**src/rtl/uart_rx_os.sv**
```systemverilog
// uart_rx_os: oversampling UART receiver with runtime frame format and valid/ready output.
// Define UART_RX_OS_BREAK_DET_EN to add break detection (BREAKo port, BRK_WAIT state).
module uart_rx_os #(
    parameter int FREQ_CLK  = 100000000,
    parameter int DEF_BAUD  = 115200,
    parameter int DATA_WDTH = 9,
    parameter int OVS       = 16,
    parameter int DIV_WDTH  = 16
) (
    input  logic                 CLKip,
    input  logic                 RSTNi,
    input  logic                 RXi,
    input  logic                 CFG_WEi,
    input  logic [DIV_WDTH-1:0]  DIVi,
    input  logic [3:0]           NBITSi,
    input  logic                 PAR_ENi,
    input  logic                 PAR_ODDi,
    input  logic                 STOP2i,
    input  logic                 READYi,
    output logic [DATA_WDTH-1:0] DATAo,
    output logic                 VALIDo,
    output logic                 PAR_ERRo,
    output logic                 FRAME_ERRo,
    output logic                 OVR_ERRo,
`ifdef UART_RX_OS_BREAK_DET_EN
    output logic                 BREAKo,
`endif
    output logic                 BUSYo
);

    localparam int OW = $clog2(OVS);
    localparam logic [DIV_WDTH-1:0] DEF_DIV = DIV_WDTH'(FREQ_CLK / (DEF_BAUD * OVS));
    localparam logic [OW-1:0] MID  = OW'(OVS / 2);
    localparam logic [OW-1:0] LAST = OW'(OVS - 1);
    localparam logic [3:0] NMAX = 4'(DATA_WDTH);
    localparam logic [3:0] NDEF = (DATA_WDTH < 8) ? 4'(DATA_WDTH) : 4'd8;

    typedef enum logic [2:0] {
        IDLE, START, DATA, PARITY, STOP
`ifdef UART_RX_OS_BREAK_DET_EN
        , BRK_WAIT
`endif
    } state_t;

    state_t state;

    logic                 rx_s1, rx_s2, rx_d;
    logic [DIV_WDTH-1:0]  div_q, div_eff, div_last, div_cnt;
    logic [3:0]           nbits_q, nbits_in, bit_cnt;
    logic                 par_en_q, par_odd_q, stop2_q;
    logic                 tick, start_det, vote, at_mid;
    logic [1:0]           samp;
    logic [OW-1:0]        os_cnt;
    logic [DATA_WDTH-1:0] shreg;
    logic                 par_acc, zero_l, par_err_l, frm_err_l, stop_cnt;

    always_ff @(posedge CLKip or negedge RSTNi) begin
        if (!RSTNi) begin
            rx_s1 <= 1'b1;
            rx_s2 <= 1'b1;
            rx_d  <= 1'b1;
        end else begin
            rx_s1 <= RXi;
            rx_s2 <= rx_s1;
            rx_d  <= rx_s2;
        end
    end

    always_comb begin
        nbits_in = NBITSi;
        if (NBITSi < 4'd5)
            nbits_in = 4'd5;
        else if (NBITSi > NMAX)
            nbits_in = NMAX;
    end

    always_ff @(posedge CLKip or negedge RSTNi) begin
        if (!RSTNi) begin
            div_q     <= DEF_DIV;
            nbits_q   <= NDEF;
            par_en_q  <= 1'b0;
            par_odd_q <= 1'b0;
            stop2_q   <= 1'b0;
        end else if (CFG_WEi && state == IDLE) begin
            div_q     <= DIVi;
            nbits_q   <= nbits_in;
            par_en_q  <= PAR_ENi;
            par_odd_q <= PAR_ODDi;
            stop2_q   <= STOP2i;
        end
    end

    assign div_eff   = (div_q == '0) ? DIV_WDTH'(1) : div_q;
    assign div_last  = div_eff - DIV_WDTH'(1);
    assign tick      = (div_cnt == div_last);
    assign start_det = (state == IDLE) && rx_d && !rx_s2;

    always_ff @(posedge CLKip or negedge RSTNi) begin
        if (!RSTNi)
            div_cnt <= '0;
        else if (start_det || div_cnt >= div_last)
            div_cnt <= '0;
        else
            div_cnt <= div_cnt + DIV_WDTH'(1);
    end

    always_ff @(posedge CLKip or negedge RSTNi) begin
        if (!RSTNi)
            samp <= 2'b11;
        else if (tick)
            samp <= {samp[0], rx_s2};
    end

    // Ticks count from 1 at START entry; votes use ticks OVS/2-1..OVS/2+1.
    assign vote   = (samp[1] & samp[0]) | (samp[1] & rx_s2) | (samp[0] & rx_s2);
    assign at_mid = tick && (os_cnt == MID);
    assign BUSYo  = (state != IDLE);

    always_ff @(posedge CLKip or negedge RSTNi) begin
        if (!RSTNi) begin
            state      <= IDLE;
            os_cnt     <= '0;
            bit_cnt    <= '0;
            shreg      <= '0;
            par_acc    <= 1'b0;
            zero_l     <= 1'b0;
            par_err_l  <= 1'b0;
            frm_err_l  <= 1'b0;
            stop_cnt   <= 1'b0;
            DATAo      <= '0;
            VALIDo     <= 1'b0;
            PAR_ERRo   <= 1'b0;
            FRAME_ERRo <= 1'b0;
            OVR_ERRo   <= 1'b0;
`ifdef UART_RX_OS_BREAK_DET_EN
            BREAKo     <= 1'b0;
`endif
        end else begin
`ifdef UART_RX_OS_BREAK_DET_EN
            BREAKo <= 1'b0;
`endif
            if (VALIDo && READYi) begin
                VALIDo   <= 1'b0;
                OVR_ERRo <= 1'b0;
            end
            if (tick && state != IDLE)
                os_cnt <= (os_cnt == LAST) ? '0 : os_cnt + OW'(1);
            unique case (state)
                IDLE: if (start_det) begin
                    state     <= START;
                    os_cnt    <= '0;
                    bit_cnt   <= '0;
                    shreg     <= '0;
                    par_acc   <= 1'b0;
                    zero_l    <= 1'b1;
                    par_err_l <= 1'b0;
                    frm_err_l <= 1'b0;
                    stop_cnt  <= 1'b0;
                end
                START: if (at_mid)
                    state <= vote ? IDLE : DATA;
                DATA: if (at_mid) begin
                    shreg   <= shreg | ({{(DATA_WDTH-1){1'b0}}, vote} << bit_cnt);
                    par_acc <= par_acc ^ vote;
                    bit_cnt <= bit_cnt + 4'd1;
                    if (vote)
                        zero_l <= 1'b0;
                    if (bit_cnt == nbits_q - 4'd1)
                        state <= par_en_q ? PARITY : STOP;
                end
                PARITY: if (at_mid) begin
                    if ((par_acc ^ vote) != par_odd_q)
                        par_err_l <= 1'b1;
                    if (vote)
                        zero_l <= 1'b0;
                    state <= STOP;
                end
                STOP: if (at_mid) begin
`ifdef UART_RX_OS_BREAK_DET_EN
                    if (!stop_cnt && !vote && zero_l) begin
                        BREAKo <= 1'b1;
                        state  <= BRK_WAIT;
                        os_cnt <= '0;
                    end else
`endif
                    if (stop2_q && !stop_cnt) begin
                        stop_cnt <= 1'b1;
                        if (!vote)
                            frm_err_l <= 1'b1;
                    end else begin
                        state <= IDLE;
                        if (!VALIDo || READYi) begin
                            DATAo      <= shreg;
                            VALIDo     <= 1'b1;
                            PAR_ERRo   <= par_err_l;
                            FRAME_ERRo <= frm_err_l | !vote;
                        end else begin
                            OVR_ERRo <= 1'b1;
                        end
                    end
                end
`ifdef UART_RX_OS_BREAK_DET_EN
                // Line must stay high for OVS consecutive ticks before rearming.
                BRK_WAIT: if (tick) begin
                    if (!rx_s2)
                        os_cnt <= '0;
                    else if (os_cnt == LAST)
                        state <= IDLE;
                end
`endif
                default: state <= IDLE;
            endcase
        end
    end

endmodule

```
**config.mk**
```make
export PLATFORM = ihp-sg13g2
export DESIGN_NAME = uart_rx_os
export DESIGN_NICKNAME = d
export VERILOG_FILES = /design/src/rtl/uart_rx_os.sv
export SDC_FILE = /design/constraint.sdc
export NUM_CORES = 1
export LEC_CHECK = 0
export ABC_AREA = 1
export BUFFER_PORTS_ARGS = -buffer_cell sg13g2_buf_2
export CAP_MARGIN = 20
export CORE_MARGIN = 35
export CORE_UTILIZATION = 55
export DETAILED_ROUTE_END_ITERATION = 16
export PLACE_DENSITY = 0.74
export SLEW_MARGIN = 5
export SYNTH_ARGS = -nofsm -noshare
export SYNTH_HDL_FRONTEND = slang
export SYNTH_SLANG_ARGS = --single-unit
```
**constraint.sdc**
```tcl
create_clock -name CLKip -period 2.5 [get_ports CLKip]
set_input_delay 0.25 -clock CLKip [delete_from_list [all_inputs] [get_ports CLKip]]
set_output_delay 0.25 -clock CLKip [all_outputs]
set_load 0.01 [all_outputs]
```
==> impl_metrics.env, run 1 <==
export IMPL_cts_tree="built"
export IMPL_critPathMaxFanout=6
export IMPL_r2r_setup_slack_ps=180
export IMPL_routabilityCongestion=0.499
export IMPL_period_minus_slack_ps=2320
export IMPL_post_dp_cell_area_um2=8300
export IMPL_ys_seq_area_share_pct=50.3
export IMPL_worstHoldPathType="in -> reg"
export IMPL_path_depth=21
export IMPL_drt_iter0_drc=129
export IMPL_setup_viol=0
export IMPL_crit_type="reg -> reg"
export IMPL_hpwl_mm=10.9
export IMPL_holdPathEnd="div_q[1]"
export IMPL_cts_sinks=81
export IMPL_grt_max_degree=17
export IMPL_ir_drop_mv=13.1
export IMPL_cpPeakStageDelay_ps=210
export IMPL_seqCellArea_um2=3970
export IMPL_crit_family="simple AND/OR/NAND/NOR gates"
export IMPL_cellPowerDensity_nw_per_um2=436
export IMPL_rr_endpoint="DATAo[3]"
export IMPL_worst_path_buf_inv=4
export IMPL_maxCapViolCount=0
export IMPL_drc=0
export IMPL_syn_to_final_growth_pct=12.9
export IMPL_synth_nets=555
export IMPL_report_final_slew_viol_count=0
export IMPL_grt_overflow=0
export IMPL_htreeDepth=4
export IMPL_synth_yosys_warnings=1
export IMPL_initial_core_util_pct=58.2
export IMPL_die_width_um=190
export IMPL_portBuffers=41
export IMPL_min_period_over_period_pct=92.9
export IMPL_grt_pass1_wl_mm=21.8
export IMPL_violations="max-fanout violations"
export IMPL_ys_ff_latch=81
export IMPL_crit_path_start_kind="flip-flop"
export IMPL_antenna_cells=0
export IMPL_crit_required_ps=2710
export IMPL_cts_made_buffers=17
export IMPL_grt_pass1_vias=3525
export IMPL_p_leak_nw=340
export IMPL_rows=30
export IMPL_track_usage_pct=5.12
export IMPL_nWellTaps=0
export IMPL_worstMarginPinSlew_ps=365
export IMPL_totalWireLength_mm=13.7
export IMPL_min_delay_start="DIVi[1]"
export IMPL_syn_avg_cell_area_um2=15.0
export IMPL_holdPathStages=2
export IMPL_multi_input_area_um2=3400
export IMPL_clk_latency_ps=340
export IMPL_vias_per_cell=5.82
export IMPL_fanout_violations=1
export IMPL_fin_setup_tns_ps=0
export IMPL_vias=3642
export IMPL_fillCellCount=677
export IMPL_ant_nets=0
export IMPL_relSlewSlack_pct=85.5
export IMPL_clk_pin_slew_ps=40
export IMPL_path_cells="inv_2, nor2_2, nand2_2, nor2_2, and2_1, inv_1, nor2_2, nand2_1, nand2_1, nand2_1, xnor2_1, nand2_1, nor2_1, nand3_1, nor3_2, inv_2, nor2b_2, nand2_2, buf_1, nand2_1, o21ai_1"
export IMPL_netlist_instances=527
export IMPL_clock_skew_ps=12.7
export IMPL_worst_r2r_cell_count=21
export IMPL_fin_area_um2=8900
export IMPL_pin_count=42
export IMPL_worstReg2RegStart="div_q[2]"
export IMPL_first_pass_iters=4
export IMPL_cp_end_kind="flip-flop"
export IMPL_num_nets_final=641
export IMPL_cts_max_path_buffers=2
export IMPL_layout_drive_gt1_share_pct=14.5
export IMPL_fp_dieH_um=190
export IMPL_cp_slowest_cell="dfrbpq_2"
export IMPL_core_area_um2=13600
export IMPL_antenna_found_initial=0
export IMPL_yosys_cell_types_count=31
export IMPL_final_util_pct=65.7
export IMPL_clockRootBuffer="buf_4"
export IMPL_dieArea_um2=36000
export IMPL_clock_fmax_mhz=431
export IMPL_wl_per_cell_um=22.0
export IMPL_finalHoldViolations=0
export IMPL_outcome="finished with violations"
export IMPL_crit_path_frequent_cell="nand2_1"
export IMPL_netlist_area_um2=7880
export IMPL_cp_arrival_ps=2530
## how the worst max path moves through the flow
stage	start	to	slack (ps)
floorplan	div_q[1]	bit_cnt[3]	600
global placement	div_q[2]	DATAo[6]	160
detailed placement	div_q[2]	DATAo[1]	70
CTS	div_q[2]	DATAo[1]	40
global route	div_q[6]	DATAo[3]	-20
finish	div_q[2]	DATAo[3]	180
## cells in the mapped netlist
cell	number	area share (%)
buf_4	3	0.55
nand3b_1	2	0.32
nand2_2	7	0.97
and3_1	1	0.16
nor2b_2	1	0.16
a22oi_1	1	0.14
nor3_2	2	0.41
nand4_1	6	0.83
a21o_1	4	0.64
mux2_1	13	3.0
nand2b_1	4	0.46
nor2_2	7	0.97
nand3_1	40	4.6
dfrbpq_1	81	50
nand2_1	104	9.6
nand2b_2	1	0.18
inv_1	59	4.1
nor4_1	5	0.69
or4_1	1	0.18
nor3_1	8	0.92
nor2b_1	7	0.81
buf_8	2	0.60
buf_1	11	1.0
a21oi_2	1	0.18
o21ai_1	40	4.6
nor2_1	53	4.9
xor2_1	1	0.18
a21oi_1	32	3.7
xnor2_1	22	4.1
and2_1	3	0.35
inv_2	5	0.46
## layout make-up
type	count	share of cell area, %
clock buffer	17	4.40
clock inverter	15	0.917
inverter	64	4.02
multi-input combinational	366	38.2
sequential	81	44.6
timing repair buffer	83	7.85
## metal layers
metal | wire length, µm | global-route usage (%) | share of wire (%) | vias up
Metal1 | - | - | - | 1963
Metal2 | 6880 | 12.0 | 50 | 1572
Metal3 | 6420 | 8.79 | 47 | 105
Metal4 | 441 | 0 | 3.2 | 2
Metal5 | 3 | 0 | 0.022 | -
## layout by cell type, fill, tap and decap left out, types with 2 or more instances in the layout
cell / n
nor2_2: 9
inv_1: 74
nor3_1: 8
nor3_2: 2
nor4_1: 5
a21o_1: 4
buf_4: 2
and2_1: 3
nor2b_1: 7
buf_2: 44
nand2_1: 102
xnor2_1: 22
nand3_1: 40
nand2_2: 9
buf_1: 37
inv_2: 5
buf_8: 16
nor2_1: 51
o21ai_1: 40
a21oi_1: 32
mux2_1: 13
nand4_1: 6
dfrbpq_1: 80
nand2b_1: 4
nand3b_1: 2
## metrics by stage
step                setup slack (ps)  hold WS, ps  std cells  total power (W)
detailed placement              71.9          186        581          0.00303
CTS                             44.3         1.06        613          0.00388
floorplan                        595          184        527          0.00281
finish                           178         48.5        626          0.00388
global placement                 161          186        581          0.00300
global route                   -22.3         28.8        626          0.00407
## cells by family after synthesis
logic type / count (synthesis) / synth area share, %
buffers and inverters: 80 / 6.70
multiplexers: 13 / 2.99
AND/OR/NAND/NOR: 252 / 26.5
flip-flops: 81 / 50.3
AO/OA/AOI/OAI: 78 / 9.25
XOR/XNOR: 23 / 4.24
## where the power goes
part | internal [W] | switching [W]
combinational | 0.000354 | 0.000486
clock | 0.000500 | 0.000346
sequential | 0.00206 | 0.000133
## state kept, by name, summed over array words and instances (netlist names), 2 cells and up
name,flops
div_cnt,16
div_q,16
DATAo,9
shreg,9
bit_cnt,4
nbits_q,4
os_cnt,4
state,3
samp,2
## what timing repair did
action / 4_1_cts / 5_1_grt
resized for setup: 0 / 9
hold endpoints to repair: 0 / 1
hold buffers: 0 / 1
setup buffers: 0 / 12
setup endpoints to repair: 0 / 34
Note: power is estimated with default switching activity, not from simulation.
==> inputs of run 2 (changes only) <==
CTS_BUF_LIST = sg13g2_buf_4   (was unset)
==> impl_metrics.env, run 2 (synthesis gave the netlist of run 1 again) <==
export IMPL_crit_type="reg -> reg"
export IMPL_grt_overflow=0
export IMPL_critPathMaxFanout=5
export IMPL_crit_path_frequent_cell="nand3_1"
export IMPL_wl_per_cell_um=21.7
export IMPL_core_area_um2=13600
export IMPL_grt_max_degree=17
export IMPL_grt_pass1_wl_mm=21.6
export IMPL_grt_most_used_layer="Metal2"
export IMPL_mostFrequentLayoutCells="nand2_1 (102), dfrbpq_1 (80), inv_1 (74)"
export IMPL_metal3_usage_pct=8.71
export IMPL_reg_top3="div_cnt x16, div_q x16"
export IMPL_fillCellCount=697
export IMPL_clk_pin_slew_ps=50
export IMPL_ir_drop_mv=9.60
export IMPL_crit_family="simple AND/OR/NAND/NOR gates"
export IMPL_grt_pass1_vias=3518
export IMPL_fanout_violations=1
export IMPL_cp_slowest_cell="dfrbpq_2"
export IMPL_final_common_cell="nand2_1"
export IMPL_seqCellArea_um2=3970
export IMPL_use_metal2_pct=11.9
export IMPL_metal4_usage_pct=0
export IMPL_layout_drive_gt1_share_pct=14.7
export IMPL_clockRootBuffer="buf_4"
export IMPL_maxCapViolCount=0
export IMPL_whs_ps=69.7
export IMPL_dieArea_um2=36000
export IMPL_syn_to_final_growth_pct=10.8
export IMPL_final_util_pct=64.4
export IMPL_r2r_setup_slack_ps=210
export IMPL_initial_core_util_pct=58.2
export IMPL_p_leak_nw=342
export IMPL_p_int_w=0.00268
export IMPL_vias_per_cell=5.82
export IMPL_violations="max-fanout violations"
export IMPL_p_clk_share_pct=15.8
export IMPL_worstHoldPathType="in -> reg"
export IMPL_ant_nets=0
export IMPL_setup_viol=0
export IMPL_clk_latency_ps=290
export IMPL_die_width_um=190
export IMPL_postCtsHoldBufs=0
export IMPL_antenna_found_initial=0
export IMPL_power_frac_seq_pct=60.8
export IMPL_routabilityCongestion=0.499
export IMPL_period_minus_slack_ps=2290
export IMPL_power_switching_w=0.000921
export IMPL_portBuffers=41
export IMPL_sw_frac_of_total_pct=25.6
export IMPL_first_pass_iters=5
export IMPL_pin_count=42
export IMPL_cp_arrival_ps=2450
export IMPL_nWellTaps=0
export IMPL_worst_path_buf_inv=4
export IMPL_vias=3629
export IMPL_cellPowerDensity_nw_per_um2=412
export IMPL_cpPeakStageDelay_ps=220
export IMPL_power_frac_comb_pct=23.3
export IMPL_antenna_cells=0
export IMPL_drc=0
export IMPL_crit_required_ps=2670
export IMPL_rows=30
export IMPL_totalWireLength_mm=13.6
export IMPL_track_usage_pct=5.08
export IMPL_path_cells="inv_2, nor2_2, nand2_2, nor2_2, nand3_1, buf_1, buf_1, nand2_1, nand2_1, nand3_1, nand3_1, a21oi_1, nand3_1, buf_1, nor2_2, nand3_1, a21oi_1, nand3_1, nand2_1"
export IMPL_relSlewSlack_pct=85.4
export IMPL_hpwl_mm=10.9
export IMPL_cts_tree="built"
export IMPL_drt_iter0_drc=134
export IMPL_finalHoldViolations=0
export IMPL_fp_dieH_um=190
export IMPL_total_power_w=0.00360
export IMPL_clock_skew_ps=7.52
export IMPL_cts_made_buffers=17
export IMPL_cts_max_path_buffers=2
export IMPL_cp_end_kind="flip-flop"
export IMPL_multi_input_area_um2=3400
export IMPL_worstMarginPinSlew_ps=366
export IMPL_crit_path_start_kind="flip-flop"
export IMPL_report_final_slew_viol_count=0
export IMPL_htreeDepth=4
export IMPL_clock_fmax_mhz=437
export IMPL_num_nets_final=639
export IMPL_min_period_over_period_pct=91.5
export IMPL_outcome="finished with violations"
export IMPL_cts_sinks=81
-- run 2: changes by cell type in the layout (fill, tap and decap cells not counted), sizes merged --
cell / delta
buf: -1
dlygate4sd3: -1
-- run 2: final cells by class --
cell class              count  area share (%)
multi-input cells         366            39.0
flip-flops and latches     81            45.5
repair buffers             81            7.67
clock inverters            15           0.935
inverters                  64            4.09
clock buffers              17            2.83
-- run 2: routing by layer --
metal   routed length, µm  vias up
Metal1                  -     1952
Metal4                436        0
Metal5                  0        -
Metal3               6390       87
Metal2               6740     1590
-- run 2: worst paths after layout --
check,start,endpoint,depth (start not counted)
worst max-delay path,div_q[2],state[1],19
worst min-delay path,RXi,rx_s1,2
worst max register to register,div_q[2],state[1],19
worst min register to register,rx_s1,rx_s2,0
max in group asynchronous,RSTNi,div_cnt[9],4
min in group asynchronous,RSTNi,os_cnt[3],1
-- run 2: timing repair --
item                                    in CTS  in global routing
resized for setup                            0                  8
setup buffers                                0                 11
hold endpoints to repair                     0                  0
endpoints found under the setup margin       0                 34
-- run 2: power by group through the flow --
stage	logic, W	registers [W]	clock network (W)
2_1_floorplan	0.000653	0.00216	0
3_3_place_gp	0.000792	0.00220	0
3_5_place_dp	0.000815	0.00221	0
4_1_cts	0.000821	0.00219	0.000587
5_1_grt	0.000935	0.00221	0.000634
6_report	0.000839	0.00219	0.000569
-- run 2: stage by stage --
step | area [µm²] | instances | TNS, ps | setup slack (ps)
after global routing | 8730 | 624 | -9.25 | -9.25
after global placement | 8300 | 581 | 0 | 161
after floorplan | 7880 | 527 | 0 | 595
after CTS | 8620 | 613 | 0 | 49.6
final | 8730 | 624 | 0 | 213
after detailed placement | 8300 | 581 | 0 | 71.9
-- run 2: worst reg2reg max path: stages, from the launching register on --
cell,delay (ps)
dfrbpq_2,220
inv_2,40
nor2_2,100
nand2_2,100
nor2_2,70
nand3_1,140
buf_1,110
buf_1,100
nand2_1,80
nand2_1,80
nand3_1,60
nand3_1,120
a21oi_1,100
nand3_1,150
buf_1,120
nor2_2,140
nand3_1,130
a21oi_1,160
nand3_1,110
nand2_1,50
==> inputs of run 3 (changes only) <==
CAP_MARGIN = unset   (was 20)
RECOVER_POWER = 25   (was unset)
==> impl_metrics.env, run 3 (synthesis gave the netlist of run 1 again) <==
export IMPL_outcome="finished with violations"
export IMPL_violations="max-fanout violations"
export IMPL_pin_count=42
export IMPL_track_usage_pct=5.08
export IMPL_fanout_violations=1
export IMPL_period_minus_slack_ps=2290
export IMPL_crit_path_start_kind="flip-flop"
export IMPL_crit_path_frequent_cell="nand3_1"
export IMPL_antenna_found_initial=0
export IMPL_crit_start="div_q[2]"
export IMPL_grt_pass1_wl_mm=21.6
export IMPL_ir_drop_mv=9.60
export IMPL_crit_type="reg -> reg"
export IMPL_crit_required_ps=2670
export IMPL_r2r_setup_slack_ps=210
export IMPL_power_frac_seq_pct=60.9
export IMPL_cellPowerDensity_nw_per_um2=412
export IMPL_clock_fmax_mhz=437
export IMPL_layout_drive_gt1_share_pct=14.6
export IMPL_p_clk_share_pct=15.8
export IMPL_worst_slack_ps=214
export IMPL_cts_made_buffers=17
export IMPL_final_common_cell="nand2_1"
export IMPL_finalHoldViolations=0
export IMPL_cts_tree="built"
export IMPL_multi_input_area_um2=3400
export IMPL_reg_top3="div_cnt x16, div_q x16"
export IMPL_maxCapViolCount=0
export IMPL_mostFrequentLayoutCells="nand2_1 (102), dfrbpq_1 (80), inv_1 (74)"
export IMPL_seqCellArea_um2=3970
export IMPL_first_pass_iters=5
export IMPL_dieArea_um2=36000
export IMPL_rr_endpoint="state[1]"
export IMPL_critPathMaxFanout=5
export IMPL_dp_slack_ps=71.9
export IMPL_sw_frac_of_total_pct=25.6
export IMPL_num_nets_final=639
export IMPL_htreeDepth=4
export IMPL_relSlewSlack_pct=85.4
export IMPL_clock_skew_ps=7.07
export IMPL_grt_overflow=0
export IMPL_path_depth=19
export IMPL_use_metal2_pct=11.9
export IMPL_grt_max_degree=17
export IMPL_grt_most_used_layer="Metal2"
export IMPL_die_width_um=190
export IMPL_clk_latency_ps=290
export IMPL_worstHoldPathType="in -> reg"
export IMPL_portBuffers=41
export IMPL_fillCellCount=698
export IMPL_power_frac_comb_pct=23.3
export IMPL_clockRootBuffer="buf_4"
export IMPL_antenna_cells=0
export IMPL_worst_path_buf_inv=4
export IMPL_cpPeakStageDelay_ps=220
export IMPL_power_switching_w=0.000921
export IMPL_vias=3628
export IMPL_min_period_over_period_pct=91.4
export IMPL_vias_per_cell=5.81
export IMPL_cts_max_path_buffers=2
export IMPL_drc=0
export IMPL_crit_end="state[1]"
export IMPL_clk_pin_slew_ps=50
export IMPL_p_leak_nw=342
export IMPL_core_area_um2=13600
export IMPL_syn_to_final_growth_pct=10.7
export IMPL_nWellTaps=0
export IMPL_report_final_slew_viol_count=0
export IMPL_grt_pass1_vias=3518
export IMPL_rows=30
export IMPL_wl_per_cell_um=21.7
export IMPL_worstMarginPinSlew_ps=366
export IMPL_ant_nets=0
export IMPL_cp_arrival_ps=2450
export IMPL_metal4_usage_pct=0
export IMPL_crit_family="simple AND/OR/NAND/NOR gates"
export IMPL_worst_r2r_cell_count=19
export IMPL_p_int_w=0.00268
export IMPL_path_cells="inv_2, nor2_2, nand2_2, nor2_2, nand3_1, buf_1, buf_1, nand2_1, nand2_1, nand3_1, nand3_1, a21oi_1, nand3_1, buf_1, nor2_2, nand3_1, a21oi_1, nand3_1, nand2_1"
export IMPL_metal3_usage_pct=8.71
export IMPL_drt_iter0_drc=134
export IMPL_setup_viol=0
export IMPL_fp_dieH_um=190
export IMPL_worstReg2RegStart="div_q[2]"
export IMPL_routabilityCongestion=0.499
export IMPL_initial_core_util_pct=58.2
export IMPL_cts_sinks=81
export IMPL_totalWireLength_mm=13.6
export IMPL_cp_slowest_cell="dfrbpq_2"
export IMPL_whs_ps=69.8
export IMPL_cp_end_kind="flip-flop"
export IMPL_hpwl_mm=10.9
run 3: changes by cell type in the layout (fill, tap and decap cells not counted):
| cell | previous run | this run |
|---|---|---|
| buf_2 | 45 | 44 |
| buf_1 | 36 | 37 |
run 3: how the worst min path moves through the flow:
stage	cells past startpoint	slack [ps]	startpoint	to
floorplan	0	180	rx_s1	rx_s2
global placement	0	190	rx_s1	rx_s2
detailed placement	0	190	rx_s1	rx_s2
CTS	2	50	RXi	rx_s1
global route	2	40	RXi	rx_s1
finish	2	70	RXi	rx_s1
run 3: per-layer routing:
metal,share of wire (%),wire length (µm),vias to the layer above
Metal5,0,0,-
Metal3,47,6390,92
Metal4,3.3,453,0
Metal2,50,6720,1585
Metal1,-,-,1951
run 3: metrics by stage:
| stage | TNS, ps | cell area, µm² | total power (W) | utilization, % | std cells |
|---|---|---|---|---|---|
| after floorplan | 0 | 7880 | 0.00281 | - | 527 |
| after global placement | 0 | 8300 | 0.00300 | 61.2 | 581 |
| after detailed placement | 0 | 8300 | 0.00303 | 61.2 | 581 |
| after CTS | 0 | 8620 | 0.00360 | 63.6 | 613 |
| after global routing | -9.25 | 8730 | 0.00378 | 64.4 | 624 |
| final | 0 | 8730 | 0.00360 | 64.4 | 624 |
run 3: worst reg2reg max path: stages, from the launching register on:
cell and delay (ps):
dfrbpq_2 220, inv_2 40, nor2_2 100, nand2_2 100, nor2_2 70, nand3_1 140
buf_1 110, buf_1 100, nand2_1 80, nand2_1 80, nand3_1 60, nand3_1 120
a21oi_1 100, nand3_1 150, buf_1 120, nor2_2 140, nand3_1 130, a21oi_1 160
nand3_1 110, nand2_1 50
run 3: what timing repair did:
item,CTS,global route
gates resized for setup,0,8
setup buffers,0,11
endpoints found under the hold margin,0,0
hold buffers,0,0
endpoints found under the setup margin,0,34
run 3: cell type report:
type / instances / area share (%)
clock inverter: 15 / 0.936
timing repair buffer: 81 / 7.65
sequential: 81 / 45.5
clock buffer: 17 / 2.83
inverter: 64 / 4.10
multi-input combinational: 366 / 39.0
run 3: power by group through the flow:
stage	Clock, W	Combinational, W	Sequential, W
floorplan	0	0.000653	0.00216
finish	0.000569	0.000839	0.00219
CTS	0.000587	0.000821	0.00219
global route	0.000634	0.000935	0.00221
global placement	0	0.000792	0.00220
detailed placement	0	0.000815	0.00221
